File: config.mk
export PLATFORM = asap7
export DESIGN_NAME = qmult_seq
export DESIGN_NICKNAME = d
export VERILOG_FILES = /design/src/rtl/qmult_seq.sv
export SDC_FILE = /design/constraint.sdc
export NUM_CORES = 1
export LEC_CHECK = 0
export BUFFER_PORTS_ARGS = -buffer_cell BUFx2_ASAP7_75t_R
export CAP_MARGIN = 20
export CORE_MARGIN = 1
export CORE_UTILIZATION = 25
export CORNER = BC
export DETAILED_ROUTE_END_ITERATION = 7
export GPL_ROUTABILITY_DRIVEN = 0
export HOLD_SLACK_MARGIN = 5.0
export SLEW_MARGIN = 40
export SYNTH_ARGS = -nofsm -noshare
export SYNTH_HDL_FRONTEND = slang
export SYNTH_SLANG_ARGS = --single-unit
export TNS_END_PERCENT = 1
File: constraint.sdc
# times in ps, capacitances in fF
create_clock -name clk -period 645 [get_ports clk]
set_input_delay 64.5 -clock clk [delete_from_list [all_inputs] [get_ports clk]]
set_output_delay 64.5 -clock clk [all_outputs]
set_load 2 [all_outputs]
File: src/rtl/qmult_seq.sv
// qmult_seq: sequential sign-magnitude Qm.n fixed-point multiplier.
// Shift-and-add over the N-1 magnitude bits of the multiplier, one bit per clock.
// Shares its number format and start/complete handshake with the fixed-point divider.
//
// Parameters:
//   Q - number of fractional bits
//   N - total word width including the sign bit (N-1 > Q)
//
// Ports:
//   clk            - system clock, rising edge
//   rst            - asynchronous active-high reset
//   i_start        - start request, sampled only while idle
//   i_multiplicand - sign-magnitude operand A
//   i_multiplier   - sign-magnitude operand B
//   o_result       - sign-magnitude product, held until the next completion
//   o_complete     - one-cycle pulse when o_result/o_overflow are updated
//   o_overflow     - product magnitude did not fit in N-1 bits (result saturated)
//   o_busy         - high while a multiplication is in flight
//
// Build option:
//   QMULT_ROUND_EN - when defined, the magnitude is rounded half up instead of truncated.
module qmult_seq #(
  parameter int Q = 16,
  parameter int N = 32
) (
  input  logic         clk,
  input  logic         rst,
  input  logic         i_start,
  input  logic [N-1:0] i_multiplicand,
  input  logic [N-1:0] i_multiplier,
  output logic [N-1:0] o_result,
  output logic         o_complete,
  output logic         o_overflow,
  output logic         o_busy
);

  localparam int W  = N - 1;      // magnitude width
  localparam int PW = 2 * W;      // full product width
  localparam int CW = $clog2(N);  // counter holds values up to N-1

  typedef enum logic {StIdle, StCalc} state_t;

  state_t          r_state;
  logic [PW-1:0]   r_a;
  logic [W-1:0]    r_b;
  logic            r_sign;
  logic [PW-1:0]   r_acc;
  logic [CW-1:0]   r_count;
  logic [N-1:0]    r_result;
  logic            r_complete;
  logic            r_overflow;
  logic            r_busy;

  logic [PW-1:0]   w_sum;
  logic [W-1:0]    w_mag;
  logic            w_ovf;
  logic [N-1:0]    w_result;
`ifdef QMULT_ROUND_EN
  logic [W:0]      w_mag_rnd;
`endif

  // Accumulator value after this iteration; on the last iteration it is the full product.
  assign w_sum = r_acc + (r_b[0] ? r_a : '0);

  always_comb begin
    w_ovf = |w_sum[PW-1:Q+W];
`ifdef QMULT_ROUND_EN
    // Round half up; a carry out of the magnitude field is treated as overflow.
    w_mag_rnd = {1'b0, w_sum[Q+W-1:Q]} + {{W{1'b0}}, w_sum[Q-1]};
    w_ovf     = w_ovf | w_mag_rnd[W];
    w_mag     = w_mag_rnd[W-1:0];
`else
    w_mag = w_sum[Q+W-1:Q];
`endif
    if (w_ovf) begin
      w_result = {r_sign, {W{1'b1}}};
    end else if (w_mag == '0) begin
      w_result = '0;  // never produce negative zero
    end else begin
      w_result = {r_sign, w_mag};
    end
  end

  always_ff @(posedge clk or posedge rst) begin
    if (rst) begin
      r_state    <= StIdle;
      r_a        <= '0;
      r_b        <= '0;
      r_sign     <= 1'b0;
      r_acc      <= '0;
      r_count    <= '0;
      r_result   <= '0;
      r_complete <= 1'b0;
      r_overflow <= 1'b0;
      r_busy     <= 1'b0;
    end else begin
      r_complete <= 1'b0;
      case (r_state)
        StIdle: begin
          if (i_start) begin
            r_a     <= {{W{1'b0}}, i_multiplicand[W-1:0]};
            r_b     <= i_multiplier[W-1:0];
            r_sign  <= i_multiplicand[N-1] ^ i_multiplier[N-1];
            r_acc   <= '0;
            r_count <= CW'(W);
            r_busy  <= 1'b1;
            r_state <= StCalc;
          end
        end
        StCalc: begin
          r_acc   <= w_sum;
          r_a     <= r_a << 1;
          r_b     <= r_b >> 1;
          r_count <= r_count - CW'(1);
          if (r_count == CW'(1)) begin
            r_state    <= StIdle;
            r_busy     <= 1'b0;
            r_result   <= w_result;
            r_overflow <= w_ovf;
            r_complete <= 1'b1;
          end
        end
        default: r_state <= StIdle;
      endcase
    end
  end

  assign o_result   = r_result;
  assign o_complete = r_complete;
  assign o_overflow = r_overflow;
  assign o_busy     = r_busy;

endmodule

==> results of run 1 <==
## metrics by stage
stage	utilization	instances	setup slack [ps]	total power [mW]	hold slack (ps)
after detailed placement	0.264	2458	149	4.88	37.6
final	0.275	2495	110	5.41	13.8
after floorplan	-	2223	208	4.53	36.6
after CTS	0.273	2490	144	5.39	9.82
after global routing	0.275	2495	117	5.59	10.9
after global placement	0.264	2454	152	4.87	38.0
## worst max-delay path: cells and delay by family, from the launching register on
| family | cells | cell delay [ps] |
|---|---|---|
| and+or+nand+nor | 5 | 164 |
| AOI/OAI and AO/OA | 5 | 109 |
| buffers and inverters | 2 | 65 |
| DFF | 1 | 59 |
| xor gates and xnor gates | 2 | 55 |
## power by group
part | leakage, nW | total, mW | internal (mW) | switching [mW]
combinational | 136 | 3.60 | 1.83 | 1.77
sequential | 22.9 | 1.30 | 0.819 | 0.482
clock | 7.25 | 0.510 | 0.267 | 0.243
## layer usage
metal  vias up  global-route usage  wire length [microns]
M7           -                   0                      0
M6           0                   0                      0
M5           0              0.0108                     91
M4          80              0.0145                    442
M3         892               0.122                   3120
M2       11600               0.158                   2810
M1        7292                   -                      -
## flip-flops by register name, summed over array words and instances (netlist names)
name        count
r_b            31
o_result       32
r_state         1
r_sign          1
o_overflow      1
o_complete      1
o_busy          1
r_count         5
r_acc          62
r_a            62
## placed cells by master, fill, tap and decap left out, drive strengths merged, types with 8 or more instances in the layout
cell	synthesis	layout
AND2	89	89
AND3	113	113
AND4	33	33
AO21	145	145
AO211	12	12
AO221	19	19
AO31	34	34
AO32	22	22
AOI21	104	104
AOI211	8	8
AOI22	35	35
BUF	189	143
CKINVDC	0	10
DFFASRHQN	197	197
INV	138	143
MAJ	34	34
NAND2	111	111
NAND3	20	20
NOR2	93	93
NOR3	12	12
OA21	34	34
OA211	82	82
OA31	11	11
OAI21	57	57
OAI22	52	52
OR2	51	51
OR3	68	68
OR4	25	25
OR5	18	18
TIEHI	1	197
XNOR2	132	132
XOR2	61	61
## final cells by class
class                   instances  area share
multi-input cells            1502       0.596
repair buffers                126      0.0397
tie cells                     197      0.0292
inverters                     138      0.0206
well taps                     303      0.0299
flip-flops and latches        197       0.253
clock buffers                  17      0.0180
clock inverters                15      0.0136
## cells by family after synthesis
logic type	synth area share
AND/OR/NAND/NOR	0.219
XOR/XNOR	0.114
flip-flops	0.274
adder cells (fa/ha/maj)	0.0164
buffers and inverters	0.0784
AO/OA/AOI/OAI	0.297
other	0.000161
## worst min-delay path by stage
stage	start	endpoint	slack, ps	cells after the start
2_1_floorplan	r_b[1]	r_b[0]	37	1
3_3_place_gp	r_b[15]	r_b[14]	38	1
3_5_place_dp	r_b[24]	r_b[23]	38	1
4_1_cts	rst	r_b[3]	10	2
5_1_grt	rst	r_b[6]	11	2
6_report	rst	r_b[6]	14	2
==> results.py, run 1 <==
metrics = {
    "clock_tree": {
        "cts_setup_buffers": 0,
        "cts_root_buf": "BUFx8",
        "cts_htree_levels": 4,
        "cts_tree": "built",
        "hold_buffers": 0,
        "cts-buffers-inserted": 17,
        "cts.sinks": 197,
        "cts.clk_slew.worst_paths_ps": 13,
        "post_cts_resized": 0,
        "clock_path_buffers": 2,
        "clk_latency_ps": 70,
    },
    "route": {
        "drtIter0Drc": 411,
        "vias": 19800,
        "firstDrtPassIters": 4,
        "drc": 0,
        "avgViaCountPerCell": 7.95,
        "wl_per_cell_microns": 2.59,
        "wl_mm": 6.47,
        "drtAntennaViolNets": 0,
    },
    "power_and_ir_drop": {
        "powerDensity_nw_per_um2": 18300,
        "power.static_leakage_nw": 166,
        "ir_drop_mv": 4.76,
    },
    "min_path": {
        "holdCritPathClass": "in2async",
    },
    "synthesis": {
        "synth_cell_type_count": 48,
        "synth_top_area_frac": 0.274,
        "synth_flop_cell": "DFFASRHQNx1",
        "ys_seq_area_frac": 0.274,
        "synth_cells": 2027,
        "synth_seq_cells": 197,
        "synth_top_cell_by_area": "DFFASRHQNx1",
        "post-synth-top-count-cell": "DFFASRHQNx1",
        "synthTopCellsByArea": "DFFASRHQNx1 (27%), XNOR2x2 (7.7%), AO21x1 (4.7%), BUFx2 (4.5%), AOI21x1 (4.5%)",
        "ys_async_sr_fraction": 1.00,
        "yosys-top-cells-count": "DFFASRHQNx1 (197), BUFx2 (167), AO21x1 (145), INVx1 (138), XNOR2x2 (130)",
        "yosysWarnings": 1,
        "avgSynthCellArea_sq_um": 0.134,
        "netlist_area_sq_um": 272,
    },
    "worst_setup_path": {
        "critical-path-max-stage-delay_ps": 59,
        "timing.critical_path.to_type": "register",
        "reg2regPathDepth": 14,
        "cp.required_ps": 700,
        "cp_cell_sequence": "BUFx6f > NOR2x1 > XNOR2x2 > AO31x2 > AND4x1 > AND2x2 > AO221x1 > OA22x2 > AO21x1 > XOR2x2 > OR5x1 > NOR3x2 > BUFx3 > AOI22x1",
        "cp_max_fo": 67,
        "r2r_slack_ps": 110,
        "start_kind": "register",
        "crit_path_top_delay_cell": "DFFASRHQNx1",
        "criticalPathCategory": "reg2reg",
        "cp.arrival_ps": 590,
        "crit_start": "r_b[0]",
        "cp-endpoint": "o_result[28]",
        "r2r_start": "r_b[0]",
        "r2r_end": "o_result[28]",
    },
    "final_layout": {
        "design_area_sq_um": 296,
        "nets": 2246,
        "antenna_cells": 0,
        "multi_input_area_sq_um": 176,
        "n_fill_cell": 4744,
        "syn2layout_area_growth_pct": 8.60,
        "seqCellArea_sq_um": 74.7,
        "drive_gt1_frac": 0.328,
    },
    "sta": {
        "fmax_mhz": 1870,
        "slew_headroom": 0.271,
        "slew_violations": 0,
        "grt_setup_unrepaired": "no",
        "fin_crit_sh": 0.830,
        "worst-slew-pin-transition_ps": 233,
        "post-route-min-period_ps": 535,
        "setup_viol": 0,
        "final.setup_skew_ps": 12.2,
        "finalSetupTns_ps": 0,
        "final_hold_viol_count": 0,
    },
    "floorplanning": {
        "rows": 121,
        "io_pins": 102,
        "core_sq_um": 1080,
        "die_h_microns": 35.0,
        "die-width_microns": 35.0,
        "die_area_sq_um": 1220,
        "initial_core_util": 0.253,
    },
    "placed_design": {
        "place_area_sq_um": 285,
        "dp_hpwl_mm": 4.87,
        "io_buffers": 101,
    },
    "flow_run": {
        "drv_cap": 0,
    },
    "global_route": {
        "grt_max_degree": 108,
        "grt_pass1_wl_mm": 9.75,
        "grt_pass1_vias": 17000,
        "grt_remaining_overflow": 0,
        "track_usage": 0.0624,
    },
    "run_status": {
        "status": "complete, no violations",
    },
}
No activity file was read; power rests on OpenSTA's default activity.
==> inputs of run 2 (changes only) <==
- ABC_AREA: not set -> 1
- clock period: 645 -> 430 ps (I/O delays scaled with it)
==> results.py, run 2 <==
metrics = {
    "final_layout": {
        "fin_util": 0.291,
        "syn2layout_area_growth_pct": 15.8,
        "design_area_sq_um": 291,
        "final_cell_mix": "INVx1 (378), NAND2x1 (250), NOR2x1 (224)",
        "final_cells": 2712,
        "drive_gt1_frac": 0.217,
        "mostFrequentLayoutCell": "INVx1",
        "antenna_cells": 0,
        "nets": 2474,
    },
    "floorplanning": {
        "core_sq_um": 1000,
        "io_pins": 102,
        "die_area_sq_um": 1140,
        "die-width_microns": 33.7,
        "initial_core_util": 0.251,
        "die_h_microns": 33.7,
        "rows": 117,
    },
    "sta": {
        "setup_slack_ps": 0.643,
        "final_hold_viol_count": 0,
        "setup_viol": 0,
        "post-route-min-period_ps": 429,
        "worst-slew-pin-transition_ps": 162,
        "slew_violations": 0,
        "fin_crit_sh": 0.999,
        "fmax_mhz": 2330,
        "final.setup_skew_ps": 12.5,
        "finalSetupTns_ps": 0,
        "whs_ps": 10.1,
        "slew_headroom": 0.492,
    },
    "synthesis": {
        "synth_cells": 2013,
        "ys_async_sr_fraction": 1.00,
        "synth_top_area_frac": 0.297,
        "post-synth-top-count-cell": "INVx1",
        "yosys-top-cells-count": "INVx1 (381), NAND2x1 (255), NOR2x1 (229), DFFASRHQNx1 (197), OAI21x1 (181)",
        "synth_top_cell_by_area": "DFFASRHQNx1",
        "ys_seq_area_frac": 0.297,
        "synthTopCellsByArea": "DFFASRHQNx1 (30%), NAND2x1 (8.9%), OAI21x1 (8.4%), NOR2x1 (8.0%), AO22x1 (6.8%)",
        "synth_cell_type_count": 35,
        "netlist_area_sq_um": 251,
        "yosysWarnings": 1,
        "synth_seq_cells": 197,
        "avgSynthCellArea_sq_um": 0.125,
        "synth_flop_cell": "DFFASRHQNx1",
    },
    "clock_tree": {
        "cts_tree": "built",
        "cts.clk_slew.worst_paths_ps": 12,
        "clock_path_buffers": 2,
        "cts-buffers-inserted": 17,
        "clk_latency_ps": 71,
        "cts_root_buf": "BUFx8",
        "cts.sinks": 197,
        "cts_htree_levels": 4,
    },
    "placed_design": {
        "dp_hpwl_mm": 4.91,
        "dp_slack_ps": 18.6,
        "dp_cells": 2565,
        "io_buffers": 101,
        "place_area_sq_um": 272,
    },
    "route": {
        "firstDrtPassIters": 6,
        "vias": 18200,
        "avgViaCountPerCell": 6.71,
        "wl_per_cell_microns": 2.23,
        "drtIter0Drc": 376,
        "drc": 0,
        "wl_mm": 6.05,
        "drtAntennaViolNets": 0,
    },
    "run_status": {
        "status": "complete, no violations",
    },
    "min_path": {
        "holdCritPathClass": "in2reg",
        "min_from": "i_multiplicand[30]",
        "hold_path_depth": 3,
        "min_to": "r_a[30]",
    },
    "global_route": {
        "grt_remaining_overflow": 0,
        "grt_pass1_vias": 16200,
        "grt_pass1_wl_mm": 9.14,
        "track_usage": 0.0641,
        "grt_max_degree": 154,
    },
    "worst_setup_path": {
        "timing.critical_path.to_type": "register",
        "crit_start": "r_b[0]",
        "reg2regPathDepth": 17,
        "r2r_slack_ps": 0.6,
        "start_kind": "register",
        "cp_max_fo": 32,
        "r2r_end": "o_result[1]",
        "cp.arrival_ps": 476,
        "criticalPathCategory": "reg2reg",
        "r2r_start": "r_b[0]",
        "cp.required_ps": 476,
    },
    "power_and_ir_drop": {
        "power.static_leakage_nw": 154,
        "ir_drop_mv": 4.63,
        "total_power_mw": 4.79,
        "powerDensity_nw_per_um2": 16500,
    },
    "flow_run": {
        "drv_cap": 0,
    },
}
-- run 2: cell types whose count changed after synthesis, sizes merged, moves of 109 or more --
| cell | before | now |
|---|---|---|
| OAI21 | 57 | 181 |
| AO22 | 7 | 130 |
| BUF | 189 | 60 |
| NAND2 | 111 | 282 |
| NOR2 | 93 | 270 |
| XNOR2 | 132 | 6 |
| INV | 138 | 393 |
| AND3 | 113 | 4 |
-- run 2: cells by family (layout without fill, tap and decap cells) --
kind of cell	after synthesis	after routing	synth area share
other cells	1	197	0.000174
simple gates	669	669	0.269
compound gates	586	586	0.268
buf+inv	453	663	0.0967
flops	197	197	0.297
xor+xnor	107	107	0.0684
-- run 2: final cells by class --
| class | instances | area (sq um) |
|---|---|---|
| Inverter | 393 | 17.4 |
| Multi-Input combinational cell | 1362 | 153 |
| Sequential cell | 197 | 74.7 |
| Tap cell | 293 | 8.54 |
| Tie cell | 197 | 8.62 |
| Clock inverter | 12 | 3.28 |
| Clock buffer | 19 | 5.55 |
| Timing Repair Buffer | 239 | 20.1 |
| Fill cell | 4502 | 709 |
-- run 2: worst max-delay path by stage --
stage / end / slack, ps / depth (start not counted)
after floorplan: o_busy / 15 / 1
after global placement: o_result[28] / 21 / 19
after detailed placement: o_result[21] / 19 / 16
after CTS: o_result[3] / 16 / 16
after global routing: o_result[1] / -18 / 19
final: o_result[1] / 0.6 / 17
-- run 2: repair_timing --
item,in CTS,in global routing
resized for setup,0,9
setup endpoints to repair,0,25
setup buffers,0,14
endpoints found under the hold margin,79,0
hold buffers,98,0
-- run 2: critical path: stages, from the launching register on --
cell	delay, ps
DFFASRHQNx1	52
BUFx24	30
NOR2x2	28
XOR2x2	32
NOR2x1	14
NAND2x1	12
AOI21x1	17
NAND2x1	17
AOI21x1	19
OAI21x1	18
AOI21x1	14
XOR2x2	27
NAND2x2	14
NOR2x2	12
NAND2x2	13
BUFx6f	21
NOR3x1	14
OAI21x1	10
-- run 2: routing by layer --
layer	wire length, microns	GRT usage	vias to the layer above	share of wire
M3	2710	0.116	844	0.45
M6	0	0	0	0
M2	2730	0.170	10300	0.45
M5	75	0.0103	0	0.012
M1	-	-	7027	-
M7	0	0	-	0
M4	528	0.0182	63	0.087
-- run 2: power breakdown --
group	internal (mW)	switching [mW]
logic	1.12	1.71
registers	1.05	0.181
clock network	0.401	0.333
total	2.57	2.22
==> inputs of run 3 (changes only) <==
==> constraint.sdc (replaced) <==
# times in ps, capacitances in fF
create_clock -name clk -period 430 [get_ports clk]
set_input_delay 86 -clock clk [delete_from_list [all_inputs] [get_ports clk]]
set_output_delay 86 -clock clk [all_outputs]
set_load 2 [all_outputs]
==> results.py, run 3 (synthesized netlist as in run 2, its figures left out) <==
metrics = {
    "route": {
        "wl_per_cell_microns": 2.33,
        "drc": 0,
        "avgViaCountPerCell": 6.79,
        "wl_mm": 6.09,
        "vias": 17700,
        "drtIter0Drc": 254,
        "drtAntennaViolNets": 0,
        "firstDrtPassIters": 4,
    },
    "worst_setup_path": {
        "path_depth": 18,
        "critPathTopFamily": "simple AND/OR/NAND/NOR gates",
        "criticalPathCategory": "reg2reg",
        "start_kind": "register",
        "cp.required_ps": 475,
        "cp_cell_sequence": "BUFx3 > BUFx16f > NOR2x1 > XOR2x2 > NAND2x1 > NOR2x2 > AND2x2 > INVx1 > NOR2x1 > OAI21x1 > AOI21x1 > XOR2x2 > NAND2x2 > NOR2x2 > NAND2x2 > BUFx6f > NOR3x1 > OAI21x1",
        "cp-endpoint": "o_result[1]",
        "r2r_start": "r_b[0]",
        "path_buf_inv": 4,
        "reg2regPathDepth": 18,
        "crit_start": "r_b[0]",
        "r2r_slack_ps": 16,
        "cp.arrival_ps": 459,
        "r2r_end": "o_result[1]",
        "crit_path_top_delay_cell": "DFFASRHQNx1",
        "timing.critical_path.to_type": "register",
        "critical-path-max-stage-delay_ps": 46,
        "cp_max_fo": 16,
    },
    "clock_tree": {
        "cts.clk_slew.worst_paths_ps": 14,
        "clock_path_buffers": 2,
        "cts_tree": "built",
        "cts.sinks": 197,
        "cts-buffers-inserted": 17,
        "hold_buffers": 0,
        "cts_root_buf": "BUFx8",
        "cts_htree_levels": 4,
        "clk_latency_ps": 68,
    },
    "power_and_ir_drop": {
        "power.static_leakage_nw": 150,
        "powerDensity_nw_per_um2": 16900,
        "total_power_mw": 4.79,
        "ir_drop_mv": 4.72,
    },
    "final_layout": {
        "nets": 2372,
        "antenna_cells": 0,
        "n_fill_cell": 4613,
        "drive_gt1_frac": 0.182,
        "fin_util": 0.284,
        "final_cells": 2611,
        "design_area_sq_um": 284,
        "mostFrequentLayoutCell": "INVx1",
        "syn2layout_area_growth_pct": 12.9,
        "final_cell_mix": "INVx1 (378), NAND2x1 (254), NOR2x1 (222)",
    },
    "floorplanning": {
        "core_sq_um": 1000,
        "die-width_microns": 33.7,
        "die_h_microns": 33.7,
        "die_area_sq_um": 1140,
        "initial_core_util": 0.251,
        "io_pins": 102,
        "rows": 117,
    },
    "sta": {
        "final.setup_skew_ps": 10.6,
        "post-route-min-period_ps": 414,
        "setup_viol": 0,
        "worst-slew-pin-transition_ps": 150,
        "finalSetupTns_ps": 0,
        "fmax_mhz": 2420,
        "final_hold_viol_count": 0,
        "slew_violations": 0,
        "slew_headroom": 0.530,
        "fin_crit_sh": 0.963,
        "grt_setup_unrepaired": "no",
    },
    "run_status": {
        "status": "complete, no violations",
    },
    "global_route": {
        "grt_max_degree": 154,
        "grt_pass1_vias": 15400,
        "track_usage": 0.0641,
        "grt_pass1_wl_mm": 9.05,
        "grt_remaining_overflow": 0,
    },
    "min_path": {
        "holdCritPathClass": "in2reg",
        "hold_path_depth": 2,
    },
    "placed_design": {
        "dp_cells": 2567,
        "io_buffers": 101,
        "place_area_sq_um": 272,
        "dp_hpwl_mm": 4.96,
    },
    "flow_run": {
        "drv_cap": 0,
    },
}
run 3: power by group:
part	switching, mW	total, mW	internal [mW]
Combinational	1.70	2.82	1.12
Sequential	0.189	1.24	1.05
Clock	0.328	0.727	0.399
run 3: worst min path at each step:
stage	from	end	slack, ps
2_1_floorplan	r_a[61]	r_a[61]	38
3_3_place_gp	r_a[61]	r_a[61]	39
3_5_place_dp	r_a[61]	r_a[61]	39
4_1_cts	i_multiplier[15]	r_b[15]	28
5_1_grt	i_multiplicand[1]	r_a[1]	26
6_report	i_multiplicand[1]	r_a[1]	31
run 3: area by class of cell:
class                           count  area (sq um)  share of cell area
Clock inverter                     13          2.93              0.0103
Inverter                          393          17.5              0.0615
Sequential cell                   197          74.7               0.263
Clock buffer                       19          5.55              0.0196
Timing Repair Buffer              137          13.2              0.0464
Tap cell                          293          8.54              0.0301
Multi-Input combinational cell   1362           153               0.538
Tie cell                          197          8.62              0.0304
run 3: metrics by stage:
| stage | worst slack [ps] | hold WS (ps) |
|---|---|---|
| global route | 2.21 | 26.5 |
| global placement | 19.8 | 38.9 |
| CTS | 15.2 | 27.7 |
| detailed placement | 17.5 | 39.2 |
| finish | 16.0 | 30.6 |
| floorplan | 70.6 | 37.9 |
run 3: per-layer routing:
metal	up-vias	track usage	wire length [microns]
M1	6826	-	-
M2	10100	0.170	2740
M3	786	0.116	2740
M4	61	0.0186	545
M5	0	0.00942	63
M6	0	0	0
M7	-	0	0
run 3: timing repair:
action	in CTS	in global routing
gates resized for setup	0	8
setup endpoints to repair	0	30
setup buffers	0	5
run 3: worst reg2reg max path: cells and delay by family (launching register included):
kind                   cells  stage delay (ps)
AND/OR/NAND/NOR            9              168
AO/OA/AOI/OAI              3               39
XOR/XNOR                   2               62
buffers and inverters      4               83
flip-flops                 1               46
